### config.mk
export PLATFORM = asap7
export DESIGN_NAME = alu_tile_op_scheduler
export DESIGN_NICKNAME = d
export VERILOG_FILES = /design/src/rtl/alu_tile_pkg.sv /design/src/rtl/rr_arbiter_5.sv /design/src/rtl/alu_tile_op_scheduler.sv
export SDC_FILE = /design/constraint.sdc
export NUM_CORES = 1
export LEC_CHECK = 0
export ABC_AREA = 1
export BUFFER_PORTS_ARGS = -buffer_cell BUFx2_ASAP7_75t_R
export CORE_AREA = 2 2 32.6 32.8
export CORNER = BC
export CTS_CLUSTER_DIAMETER = 20
export DETAILED_ROUTE_END_ITERATION = 10
export DIE_AREA = 0 0 34.6 34.8
export PLACE_DENSITY = 0.71
export REMOVE_ABC_BUFFERS = 1
export SKIP_LAST_GASP = 1
export SYNTH_ARGS = -nofsm -noshare
export SYNTH_HDL_FRONTEND = slang
export SYNTH_SLANG_ARGS = --single-unit
### constraint.sdc
# times in ps, capacitances in fF
create_clock -name clk -period 740 [get_ports clk]
set_input_delay 148 -clock clk [delete_from_list [all_inputs] [get_ports clk]]
set_output_delay 148 -clock clk [all_outputs]
set_load 5 [all_outputs]
### src/rtl/alu_tile_pkg.sv
// Shared types and constants for the tile ALU scheduler and its arbiters.
//   req_idx_e     : requester index (0=N 1=E 2=S 3=W 4=host)
//   sched_state_e : scheduler FSM state
//   rr_next       : round-robin successor of a requester index (host wraps to N)
//   idx_onehot    : requester index to one-hot vector
package alu_tile_pkg;

    localparam int NUM_REQ = 5;
    localparam int DATA_W  = 64;
    localparam int CTRL_W  = 16;
    localparam int IDX_W   = 3;

    typedef enum logic [IDX_W-1:0] {
        REQ_N,
        REQ_E,
        REQ_S,
        REQ_W,
        REQ_HOST
    } req_idx_e;

    typedef enum logic [1:0] {
        IDLE,
        ISSUE,
        WAIT
    } sched_state_e;

    function automatic logic [IDX_W-1:0] rr_next(input logic [IDX_W-1:0] idx);
        return (idx == IDX_W'(REQ_HOST)) ? '0 : idx + 1'b1;
    endfunction

    function automatic logic [NUM_REQ-1:0] idx_onehot(input logic [IDX_W-1:0] idx);
        return NUM_REQ'(1) << idx;
    endfunction

endpackage

### src/rtl/rr_arbiter_5.sv
// Purely combinational round-robin arbiter for the five tile requesters.
// The winner is the first set request bit found scanning upward from i_ptr,
// wrapping from index 4 back to 0.
//   i_req     : request vector, one bit per requester
//   i_ptr     : scan start index (expected range 0..NUM_REQ-1)
//   o_gnt     : one-hot grant, all zero when no request is set
//   o_gnt_idx : index of the granted requester, 0 when none
module rr_arbiter_5
    import alu_tile_pkg::*;
(
    input  logic [NUM_REQ-1:0] i_req,
    input  logic [IDX_W-1:0]   i_ptr,
    output logic [NUM_REQ-1:0] o_gnt,
    output logic [IDX_W-1:0]   o_gnt_idx
);

    logic [IDX_W:0] w_pos;
    logic           w_found;

    always_comb begin
        o_gnt     = '0;
        o_gnt_idx = '0;
        w_found   = 1'b0;
        w_pos     = '0;
        for (int k = 0; k < NUM_REQ; k++) begin
            // Position k steps after the pointer, folded back into 0..NUM_REQ-1.
            w_pos = {1'b0, i_ptr} + (IDX_W+1)'(k);
            if (w_pos >= (IDX_W+1)'(NUM_REQ)) begin
                w_pos = w_pos - (IDX_W+1)'(NUM_REQ);
            end
            if (!w_found && i_req[w_pos[IDX_W-1:0]]) begin
                w_found                   = 1'b1;
                o_gnt[w_pos[IDX_W-1:0]]   = 1'b1;
                o_gnt_idx                 = w_pos[IDX_W-1:0];
            end
        end
    end

endmodule

### src/rtl/alu_tile_op_scheduler.sv
// Shares the tile's single ALU between the N, E, S, W and host requesters.
// One operation is in flight at a time: IDLE accepts a round-robin winner and
// latches its operands, ISSUE strobes the ALU, WAIT collects the result (or
// aborts after TIMEOUT cycles) and returns a registered response to the owner.
//
// Handshake: a requester holds req_valid with stable operands; the operation
// is taken in the cycle where req_valid[i] && req_ready[i]. req_ready is
// combinational, one-hot, and only ever asserted in IDLE. alu_valid is a
// single-cycle strobe with no back-pressure; alu_done is only sampled in WAIT.
//
// Ports:
//   clk, rst                   clock, asynchronous active-high reset
//   req_valid/req_a/b/ctrl     per-requester operation, packed i*W +: W
//   req_ready                  one-hot accept
//   alu_valid/alu_a/b/ctrl     issue strobe and latched operands
//   alu_done/alu_result        ALU completion
//   resp_valid/data/err        one-hot registered response, err = timeout
//   busy, owner_id             FSM not idle, current owner index
//   dbg_state                  FSM state for observation
module alu_tile_op_scheduler
    import alu_tile_pkg::*;
#(
    parameter int TIMEOUT = 255
) (
    input  logic                      clk,
    input  logic                      rst,
    input  logic [NUM_REQ-1:0]        req_valid,
    input  logic [NUM_REQ*DATA_W-1:0] req_a,
    input  logic [NUM_REQ*DATA_W-1:0] req_b,
    input  logic [NUM_REQ*CTRL_W-1:0] req_ctrl,
    output logic [NUM_REQ-1:0]        req_ready,
    output logic                      alu_valid,
    output logic [DATA_W-1:0]         alu_a,
    output logic [DATA_W-1:0]         alu_b,
    output logic [CTRL_W-1:0]         alu_ctrl,
    input  logic                      alu_done,
    input  logic [DATA_W-1:0]         alu_result,
    output logic [NUM_REQ-1:0]        resp_valid,
    output logic [DATA_W-1:0]         resp_data,
    output logic                      resp_err,
    output logic                      busy,
    output logic [2:0]                owner_id,
    output sched_state_e              dbg_state
);

    sched_state_e        r_state;
    logic [IDX_W-1:0]    r_rr_ptr;
    logic [7:0]          r_tmo_cnt;
    logic [IDX_W-1:0]    r_owner;
    logic [DATA_W-1:0]   r_a;
    logic [DATA_W-1:0]   r_b;
    logic [CTRL_W-1:0]   r_ctrl;
    logic [NUM_REQ-1:0]  r_resp_valid;
    logic [DATA_W-1:0]   r_resp_data;
    logic                r_resp_err;

    sched_state_e        w_state_nx;
    logic                w_accept;
    logic [7:0]          w_tmo_nx;
    logic [IDX_W-1:0]    w_ptr_nx;
    logic [NUM_REQ-1:0]  w_resp_valid_nx;
    logic [DATA_W-1:0]   w_resp_data_nx;
    logic                w_resp_err_nx;

    logic [NUM_REQ-1:0]  w_gnt;
    logic [IDX_W-1:0]    w_gnt_idx;
    logic [DATA_W-1:0]   w_sel_a;
    logic [DATA_W-1:0]   w_sel_b;
    logic [CTRL_W-1:0]   w_sel_ctrl;

    rr_arbiter_5 u_arb (
        .i_req     (req_valid),
        .i_ptr     (r_rr_ptr),
        .o_gnt     (w_gnt),
        .o_gnt_idx (w_gnt_idx)
    );

    // Operand mux for the current arbitration winner.
    always_comb begin
        w_sel_a    = '0;
        w_sel_b    = '0;
        w_sel_ctrl = '0;
        for (int i = 0; i < NUM_REQ; i++) begin
            if (w_gnt_idx == IDX_W'(i)) begin
                w_sel_a    = req_a[i*DATA_W +: DATA_W];
                w_sel_b    = req_b[i*DATA_W +: DATA_W];
                w_sel_ctrl = req_ctrl[i*CTRL_W +: CTRL_W];
            end
        end
    end

    always_comb begin
        w_state_nx      = r_state;
        w_accept        = 1'b0;
        w_tmo_nx        = r_tmo_cnt;
        w_ptr_nx        = r_rr_ptr;
        w_resp_valid_nx = '0;
        w_resp_err_nx   = 1'b0;
        w_resp_data_nx  = r_resp_data;
        case (r_state)
            IDLE: begin
                if (|req_valid) begin
                    w_accept   = 1'b1;
                    w_state_nx = ISSUE;
                end
            end
            ISSUE: begin
                w_tmo_nx   = '0;
                w_state_nx = WAIT;
            end
            WAIT: begin
                if (alu_done) begin
                    w_resp_valid_nx = idx_onehot(r_owner);
                    w_resp_data_nx  = alu_result;
                    w_ptr_nx        = rr_next(r_owner);
                    w_state_nx      = IDLE;
                end else begin
                    w_tmo_nx = r_tmo_cnt + 8'd1;
                    // The counter reaches TIMEOUT at the end of the TIMEOUT-th
                    // WAIT cycle; the abort response lands in the next cycle.
                    if (r_tmo_cnt == 8'(TIMEOUT - 1)) begin
                        w_resp_valid_nx = idx_onehot(r_owner);
                        w_resp_err_nx   = 1'b1;
                        w_resp_data_nx  = '0;
                        w_ptr_nx        = rr_next(r_owner);
                        w_state_nx      = IDLE;
                    end
                end
            end
            default: begin
                w_state_nx = IDLE;
            end
        endcase
    end

    always_ff @(posedge clk or posedge rst) begin
        if (rst) begin
            r_state      <= IDLE;
            r_rr_ptr     <= '0;
            r_tmo_cnt    <= '0;
            r_owner      <= '0;
            r_a          <= '0;
            r_b          <= '0;
            r_ctrl       <= '0;
            r_resp_valid <= '0;
            r_resp_data  <= '0;
            r_resp_err   <= 1'b0;
        end else begin
            r_state      <= w_state_nx;
            r_rr_ptr     <= w_ptr_nx;
            r_tmo_cnt    <= w_tmo_nx;
            r_resp_valid <= w_resp_valid_nx;
            r_resp_data  <= w_resp_data_nx;
            r_resp_err   <= w_resp_err_nx;
            if (w_accept) begin
                r_owner <= w_gnt_idx;
                r_a     <= w_sel_a;
                r_b     <= w_sel_b;
                r_ctrl  <= w_sel_ctrl;
            end
        end
    end

    assign req_ready  = (r_state == IDLE) ? w_gnt : '0;
    assign alu_valid  = (r_state == ISSUE);
    assign alu_a      = r_a;
    assign alu_b      = r_b;
    assign alu_ctrl   = r_ctrl;
    assign resp_valid = r_resp_valid;
    assign resp_data  = r_resp_data;
    assign resp_err   = r_resp_err;
    assign busy       = (r_state != IDLE);
    assign owner_id   = busy ? r_owner : 3'd0;
    assign dbg_state  = r_state;

endmodule

==> results of run 1 <==
worst paths after layout:
kind,start,to,slack [ps],cells after the start
min in group asynchronous,rst,resp_data[55]$_DFFE_PP0P_,122,2
max,r_rr_ptr[2]$_DFFE_PP0P_,req_ready[3],119,15
max in group asynchronous,rst,alu_b[51]$_DFFE_PP0P_,470,3
min reg2reg,resp_data[11]$_DFFE_PP0P_,resp_data[11]$_DFFE_PP0P_,47,2
min,resp_data[11]$_DFFE_PP0P_,resp_data[11]$_DFFE_PP0P_,47,2
max reg2reg,r_rr_ptr[2]$_DFFE_PP0P_,alu_b[29]$_DFFE_PP0P_,122,17
area by class of cell:
cell class	count	area, µm²
fillers	4790	512.2
multi-input cells	1713	202.4
flip-flops and latches	230	87.19
repair buffers	1065	80.03
inverters	569	25.00
tie cells	230	10.06
well taps	283	8.252
clock buffers	20	5.322
clock inverters	5	0.3937
cells by family (layout without fill, tap and decap cells):
family	after synthesis	in the layout	share of synthesized area
AO/OA/AOI/OAI	571	571	0.1843
XOR/XNOR	4	4	0.001943
buffers and inverters	783	1659	0.1240
flip-flops	230	230	0.2640
other	1	230	0.0001325
AND/OR/NAND/NOR	1138	1138	0.4256
critical path, cell delays in order, from the launching register on:
cell and delay [ps]:
DFFASRHQNx1 70, INVx3 20, NOR2x1 19, NOR2x1 22
INVx1 15, NOR2x1 21, AND3x1 24, NOR2x1 13
NAND2x2 18, NOR2x2 17, NAND3x1 24, NAND3x2 32
NAND2x1 23, BUFx3 35, NOR2x1 13, BUFx2 22
cell usage after synthesis (3+ instances only):
| master | number | share of area |
|---|---|---|
| DFFASRHQNx1 | 230 | 0.26 |
| AOI21x1 | 177 | 0.063 |
| AND3x1 | 100 | 0.026 |
| AND2x2 | 12 | 0.0032 |
| BUFx3 | 28 | 0.0074 |
| NAND3x1 | 260 | 0.13 |
| NOR2x2 | 4 | 0.0018 |
| NOR3x1 | 290 | 0.14 |
| AND4x1 | 3 | 0.00093 |
| INVx1 | 567 | 0.075 |
| NOR2x1 | 321 | 0.085 |
| OA21x2 | 7 | 0.0022 |
| BUFx2 | 186 | 0.041 |
| OAI21x1 | 176 | 0.062 |
| OA211x2 | 3 | 0.0011 |
| NAND2x1 | 141 | 0.037 |
| AO21x1 | 203 | 0.054 |
stage by stage:
stage / util / hold WS (ps) / instance area (µm²)
floorplan: - / 47.27 / 324.2
global placement: 0.4429 / 46.29 / 412.3
detailed placement: 0.4429 / 46.44 / 412.3
CTS: 0.4491 / 46.77 / 418.0
global route: 0.4497 / 48.04 / 418.7
finish: 0.4497 / 46.86 / 418.7
layer usage:
metal,track usage,vias to the layer above,part of all wire
M1,-,10610,-
M2,0.2363,15130,0.31
M3,0.2010,2518,0.40
M4,0.08294,695,0.19
M5,0.07156,20,0.10
M6,0,2,0.00032
M7,0,-,0
flip-flops by register name (all words and copies together) (netlist names):
signal	count
alu_a	64
r_rr_ptr	3
r_tmo_cnt	8
dbg_state	2
resp_err	1
alu_b	64
resp_valid	5
resp_data	64
alu_ctrl	16
r_owner	3
cells in the final DEF (no fill, tap or decap):
cell type and count:
BUFx3 25, AO21x1 203, AO31x2 1, OR5x1 2
NOR2x2 4, AND2x2 11, AND4x1 3, NAND3x2 4
NAND3x1 258, OA21x2 7, TIEHIx1 230, BUFx16f 14
AOI21x1 177, INVx4 2, NAND2x2 3, OA211x2 3
NAND2x1 140, AND5x1 1, AOI211x1 2, AND2x4 1
NOR3x1 290, BUFx12 3, XOR2x2 2, BUFx2 1018
DFFASRHQNx1 230, INVx3 7, NOR2x1 321, BUFx6f 21
AO32x1 1, AO221x1 1, INVx1 565, AND3x1 100
XNOR2x2 2, BUFx8 4, OAI21x1 176
==> results.json, run 1 <==
{
  "die-area_um2": 1204,
  "start_util": 0.3547,
  "cts-resized-gates": 0,
  "dp_hpwl_um": 10140,
  "die_w_um": 34.60,
  "dp_slack_ps": 143.1,
  "grt_first_pass_wirelength_um": 17290,
  "postSynthCellCount": 2727,
  "post_drt_wl_per_cell_um": 3.037,
  "drcViolationCount": 0,
  "tritoncts": "done",
  "dr.first_iter.drc_count": 520,
  "ys.flop_type": "DFFASRHQNx1",
  "antenna_left": 0,
  "path_clk_slew_ps": 14,
  "portBuffers": 1017,
  "boundaryPins": 1018,
  "drt-total-wl_um": 12500,
  "wl_m2_um": 3859,
  "die_h_um": 34.80,
  "slew_violations": 24,
  "end_kind": "output pin",
  "vias_per_cell": 7.041,
  "stdcell_count": 4115,
  "synth.cell_area_um2": 330.2,
  "syn_to_final_growth_pct": 26.78,
  "hold_viol": 0,
  "fin_worst_skew_ps": 7.452,
  "fmax_mhz": 1611,
  "clk_latency_ps": 67,
  "clock_path_buffers": 3,
  "core_area_um2": 930.9,
  "worstMarginPinSlew_ps": 325.1,
  "cts-htree-levels": 1,
  "grt_util_all_layers": 0.1183,
  "finalWorstSetupSlack_ps": 119.4,
  "hp-class": "reg2reg",
  "numCtsBuffers": 15,
  "grt_max_degree": 83,
  "fin_crit_ps": 620.6,
  "yosysWarnings": 1,
  "fin_nets": 4616,
  "wl_m4_um": 2319,
  "finalSetupViolations": 0,
  "clock-root-buffer": "BUFx8",
  "route.vias.total": 28980,
  "ys_seq_area_frac": 0.2640,
  "cap_violations": 0,
  "status": "complete, but fails checks",
  "cp.arrival_ps": 473,
  "setup_tns_ps": 0,
  "ys_types": 29,
  "post-cts-setup-buffer-count": 0,
  "synth_area_per_cell_um2": 0.1211,
  "rsz0062_at_grt": "false",
  "routabilityCongestion": 0.6350,
  "final.period_utilization": 0.8387,
  "route.m3.wl_um": 5006,
  "placed_cells": 4088,
  "synth_seq_cells": 230,
  "overflow": 0,
  "max_slew_margin": -0.01588,
  "startpoint_type": "register",
  "cts_hold_buf": 0,
  "violations": "slew limit",
  "first_pass_iters": 4,
  "grt_pass1_vias": 25980,
  "diodes": 0,
  "async_flop_share": 1.000,
  "drive_above_1_share": 0.2954,
  "clock_sinks": 230,
  "crit_fanout": 20,
  "worstPathRequired_ps": 592,
  "crit_type": "reg2out",
  "placementRows": 113
}
Power of run 1 is not shown: default switching activity piles up to over one toggle a cycle in this logic, so the estimate is an artifact.
==> inputs of run 2 (changes only) <==
- ABC_AREA: 1 -> 0
- CORE_AREA: 2 2 32.6 32.8 -> 2 2 32.7 32.9
- DIE_AREA: 0 0 34.6 34.8 -> 0 0 34.7 34.9
- PLACE_DENSITY: 0.71 -> 0.63
- clock period: 740 -> 510 ps (I/O delays scaled with it)
==> run 2 against run 1 <==
Effect of this change:
- the flow now finishes without violations
- clock skew decreased by 1.0 ps
- final area fell by 20%
- routed wire length fell by 0.41%
- clock-buffer cell count unchanged
- flip-flop and latch count stayed put
- critical path depth shrank 5
- cell count down 20%
- first-iteration DRC count increased by 17%
==> results.json, run 2 <==
{
  "die_h_um": 34.90,
  "drcViolationCount": 0,
  "cap_violations": 0,
  "slowest_delay_ps": 47,
  "async_flop_share": 1.000,
  "core_area_um2": 934.2,
  "die_w_um": 34.70,
  "ys.flop_type": "DFFASRHQNx1",
  "drive_above_1_share": 0.4415,
  "start_util": 0.2634,
  "fin_crit_ps": 482.5,
  "crit_fanout": 29,
  "final.period_utilization": 0.9461,
  "ys_types": 38,
  "nFillCells": 4720,
  "grt_first_pass_wirelength_um": 16650,
  "synthTopCellsByArea": "DFFASRHQNx1, AO21x1, AOI22x1, OAI22x1, AOI21x1",
  "fmax_mhz": 2073,
  "grt_max_degree": 70,
  "worstPathCellList": "BUFx3 > NAND2x1 > OA211x2 > OA21x2 > OA31x2 > AND5x1 > AO21x1 > OR3x4 > AND2x2 > BUFx2",
  "cts-htree-levels": 1,
  "antenna_left": 0,
  "clock-root-buffer": "BUFx8",
  "synth_seq_cells": 230,
  "route.vias.total": 25780,
  "yosysWarnings": 1,
  "layout_commonest_cell": "BUFx2",
  "drt-total-wl_um": 12450,
  "grt_util_all_layers": 0.1158,
  "worstMarginPinSlew_ps": 280.5,
  "cts_hold_buf": 0,
  "numCtsBuffers": 16,
  "fin_nets": 3789,
  "cp.arrival_ps": 381,
  "end_kind": "output pin",
  "clk_latency_ps": 67,
  "synth_area_per_cell_um2": 0.1323,
  "fin_worst_skew_ps": 6.436,
  "dp_hpwl_um": 10170,
  "setup_tns_ps": 0,
  "first_pass_iters": 4,
  "startpoint_type": "register",
  "die-area_um2": 1211,
  "vias_per_cell": 7.838,
  "routabilityCongestion": 0.6398,
  "finalSetupViolations": 0,
  "path_clk_slew_ps": 16,
  "yosys.area.top_type": "DFFASRHQNx1",
  "cts-resized-gates": 0,
  "hp-class": "reg2reg",
  "synth.most_common_cell": "AO21x1",
  "postSynthCellCount": 1860,
  "crit_type": "reg2out",
  "grt_pass1_vias": 22580,
  "clock_path_buffers": 3,
  "clock_sinks": 230,
  "yosysTopAreaCellShare": 0.3543,
  "dr.first_iter.drc_count": 606,
  "portBuffers": 1017,
  "hold_viol": 0,
  "boundaryPins": 1018,
  "overflow": 0,
  "syn_to_final_growth_pct": 36.96,
  "ys_seq_area_frac": 0.3543,
  "synth.cell_area_um2": 246.1,
  "placementRows": 113,
  "slew_violations": 0,
  "diodes": 0,
  "post_drt_wl_per_cell_um": 3.784,
  "worstPathRequired_ps": 408,
  "post-cts-setup-buffer-count": 0,
  "max_slew_margin": 0.1233,
  "tritoncts": "done",
  "cpMaxStageDelayCell": "OR3x4",
  "status": "complete, no violations",
  "netlist_top_cells_count": "AO21x1, INVx1, DFFASRHQNx1",
  "final_cell_mix": "BUFx2, AO21x1, INVx1",
  "rsz0062_at_grt": "false"
}
run 2: changes by cell type after synthesis, sizes merged, moves of 44 or more:
cell   before  now
INV       569  242
NOR2      325   11
NOR3      290    1
NAND3     262    0
OAI21     176    5
OA21        7  140
NAND2     143   13
AOI22       0  125
OAI22       0  125
AO21      203  291
AO22        0   64
AOI21     177  130
AND3      100  144
run 2: through the flow:
| step | area, µm² | worst slack [ps] | util | hold WS [ps] | std cells |
|---|---|---|---|---|---|
| 2_1_floorplan | 240.6 | -1157 | - | 37.25 | 1892 |
| 3_3_place_gp | 330.7 | 61.96 | 0.3541 | 38.14 | 3262 |
| 3_5_place_dp | 330.7 | 63.40 | 0.3541 | 38.36 | 3262 |
| 4_1_cts | 337.0 | 25.93 | 0.3607 | 37.38 | 3289 |
| 5_1_grt | 337.0 | 15.64 | 0.3607 | 39.28 | 3289 |
| 6_report | 337.0 | 27.49 | 0.3607 | 38.41 | 3289 |
run 2: cell families (layout without fill, tap and decap cells):
logic type,after synthesis,in the layout,synth area share
flip-flops,230,230,0.3543
AO/OA/AOI/OAI,960,960,0.4537
adder cells (fa/ha/maj),2,2,0.001067
buffers and inverters,439,1356,0.1059
other,1,230,0.0001778
AND/OR/NAND/NOR,223,223,0.08154
XOR/XNOR,5,5,0.003259
run 2: final cells by class:
type,count,area (µm²),area share
flip-flops and latches,230,87.19,0.2587
clock inverters,7,0.6415,0.001904
well taps,283,8.252,0.02449
repair buffers,1087,81.49,0.2418
inverters,242,10.64,0.03158
multi-input cells,1190,133.1,0.3950
tie cells,230,10.06,0.02985
clock buffers,20,5.599,0.01661
run 2: final timing paths:
check | startpoint | endpoint | slack [ps] | cells past startpoint
min in group asynchronous | rst | resp_data[38]$_DFFE_PP0P_ | 58 | 2
hold / removal | alu_a[5]$_DFFE_PP0P_ | alu_a[5]$_DFFE_PP0P_ | 38 | 1
max in group asynchronous | rst | alu_a[10]$_DFFE_PP0P_ | 332 | 3
setup / recovery | r_rr_ptr[2]$_DFFE_PP0P_ | req_ready[4] | 27 | 10
hold reg to reg | alu_a[5]$_DFFE_PP0P_ | alu_a[5]$_DFFE_PP0P_ | 38 | 1
setup reg to reg | r_rr_ptr[2]$_DFFE_PP0P_ | alu_b[20]$_DFFE_PP0P_ | 64 | 13
run 2: routing by layer:
metal,share of wire,wire length [µm],global-route usage,vias to the layer above
M1,-,-,-,8797
M2,0.31,3853,0.2291,13790
M3,0.40,4967,0.1963,2546
M4,0.19,2347,0.08703,642
M5,0.10,1277,0.06703,2
M6,0,0,0,0
M7,0,0,0,-
run 2: critical path, delay by kind of cell, from the launching register on:
| kind | cells | cell delay [ps] |
|---|---|---|
| AO/OA/AOI/OAI | 4 | 95 |
| buffers and inverters | 2 | 54 |
| flip-flops | 1 | 46 |
| AND/OR/NAND/NOR | 4 | 101 |
Power of run 2 is left out for the same reason.
==> inputs of run 3 (changes only) <==
- CORE_AREA: 2 2 32.7 32.9 -> 1 1 33.5 33.7
- CTS_BUF_LIST: unset -> BUFx8_ASAP7_75t_R
- DIE_AREA: 0 0 34.7 34.9 -> 0 0 34.5 34.7
- PLACE_DENSITY: 0.63 -> 0.58
==> run 3 against run 2 <==
Effect of this change:
- first-iteration DRC count shrank 9.1%
- clock-buffer cell count rose by 21
- largest cell class unchanged
- routed wire length decreased by 9.7%
- maximum frequency grew 0.14%
==> results.json, run 3 (synthesis results as in run 2) <==
{
  "status": "complete, no violations",
  "reg2reg_slack_ps": 71,
  "clock_sinks": 230,
  "start_util": 0.2340,
  "first_pass_iters": 4,
  "worstMarginPinSlew_ps": 289.2,
  "grt_util_all_layers": 0.1066,
  "drive_above_1_share": 0.4443,
  "clock_path_buffers": 3,
  "hp-class": "reg2reg",
  "crit_type": "reg2out",
  "numCtsBuffers": 31,
  "die_h_um": 34.70,
  "rsz0062_at_grt": "false",
  "boundaryPins": 1018,
  "dr.first_iter.drc_count": 551,
  "grt_first_pass_wirelength_um": 15390,
  "antenna_left": 0,
  "max_slew_margin": 0.09610,
  "reg2reg_from": "r_rr_ptr[0]$_DFFE_PP0P_",
  "fmax_mhz": 2075,
  "worstPathRequired_ps": 408,
  "crit_start": "r_rr_ptr[0]$_DFFE_PP0P_",
  "post_drt_wl_per_cell_um": 3.371,
  "drt-total-wl_um": 11240,
  "crit_fanout": 16,
  "drcViolationCount": 0,
  "overflow": 0,
  "die_w_um": 34.50,
  "clk_latency_ps": 70,
  "final_cell_mix": "BUFx2, AO21x1, INVx1",
  "crit_path_end": "req_ready[2]",
  "cts-resized-gates": 0,
  "portBuffers": 1017,
  "syn_to_final_growth_pct": 37.78,
  "startpoint_type": "register",
  "grt_pass1_vias": 23090,
  "post-cts-setup-buffer-count": 0,
  "routabilityCongestion": 0.6296,
  "nFillCells": 5215,
  "die-area_um2": 1197,
  "hold_ws_ps": 38.55,
  "cp.arrival_ps": 380,
  "hold_viol": 0,
  "slew_violations": 0,
  "cap_violations": 0,
  "end_kind": "output pin",
  "final.period_utilization": 0.9448,
  "register_area_um2": 87.19,
  "fin_worst_skew_ps": 6.068,
  "fin_crit_ps": 481.9,
  "cts-htree-levels": 1,
  "path_clk_slew_ps": 12,
  "diodes": 0,
  "multi_input_area_um2": 133.1,
  "layout_commonest_cell": "BUFx2",
  "route.vias.total": 25250,
  "finalSetupViolations": 0,
  "r2r_cells": 11,
  "r2r_end": "alu_b[45]$_DFFE_PP0P_",
  "tritoncts": "done",
  "core_area_um2": 1052,
  "dp_hpwl_um": 8923,
  "fin_nets": 3802,
  "placementRows": 120,
  "vias_per_cell": 7.575,
  "cts_hold_buf": 0,
  "grt_max_degree": 60,
  "clock-root-buffer": "BUFx8"
}
run 3: changes by cell type in the layout (fill, tap and decap cells not counted), sizes merged:
cell,delta
BUF,+19
INV,+7
run 3: metrics by stage:
stage	utilization	setup TNS [ps]	instance area, µm²	worst slack, ps	cells
finish	0.3224	0	339.0	28.15	3333
global route	0.3224	0	339.0	11.87	3333
CTS	0.3224	0	339.0	23.37	3333
detailed placement	0.3148	0	331.0	59.87	3278
global placement	0.3148	0	331.0	63.22	3278
floorplan	-	-174209	240.6	-1157	1892
run 3: worst max-delay path, cell delays in order (launching register included):
cell,delay (ps)
DFFASRHQNx1,42
INVx1,41
AND3x1,33
OA21x2,19
OA31x2,28
AND4x1,33
AO221x1,31
OR2x4,32
AND3x1,24
BUFx2,21
run 3: how the worst min path moves through the flow:
stage                                      endpoint  slack, ps                  start  cells past startpoint
after floorplan                alu_a[0]$_DFFE_PP0P_         37   alu_a[0]$_DFFE_PP0P_                      1
after global placement        alu_b[49]$_DFFE_PP0P_         38  alu_b[49]$_DFFE_PP0P_                      1
after detailed placement      alu_b[40]$_DFFE_PP0P_         38  alu_b[40]$_DFFE_PP0P_                      1
after CTS                 resp_data[26]$_DFFE_PP0P_         35         alu_result[26]                      2
after global routing      resp_data[58]$_DFFE_PP0P_         36         alu_result[58]                      2
final                         alu_b[55]$_DFFE_PP0P_         39  alu_b[55]$_DFFE_PP0P_                      1
run 3: layer usage:
metal	part of all wire	up-vias	GRT usage	routed length, µm
M7	0	-	0	0
M6	0	4	0	0
M4	0.18	637	0.07792	2066
M1	-	8836	-	-
M3	0.40	2347	0.1852	4549
M2	0.32	13410	0.2201	3619
M5	0.089	10	0.04858	1000
run 3: cell type report:
cell class,count,area share
Multi-Input combinational cell,1190,0.3927
Sequential cell,230,0.2572
Timing Repair Buffer,1085,0.2395
Inverter,242,0.03140
Tie cell,230,0.02967
Tap cell,301,0.02589
Clock buffer,41,0.02116
Clock inverter,14,0.002451
Power of run 3 is left out for the same reason.
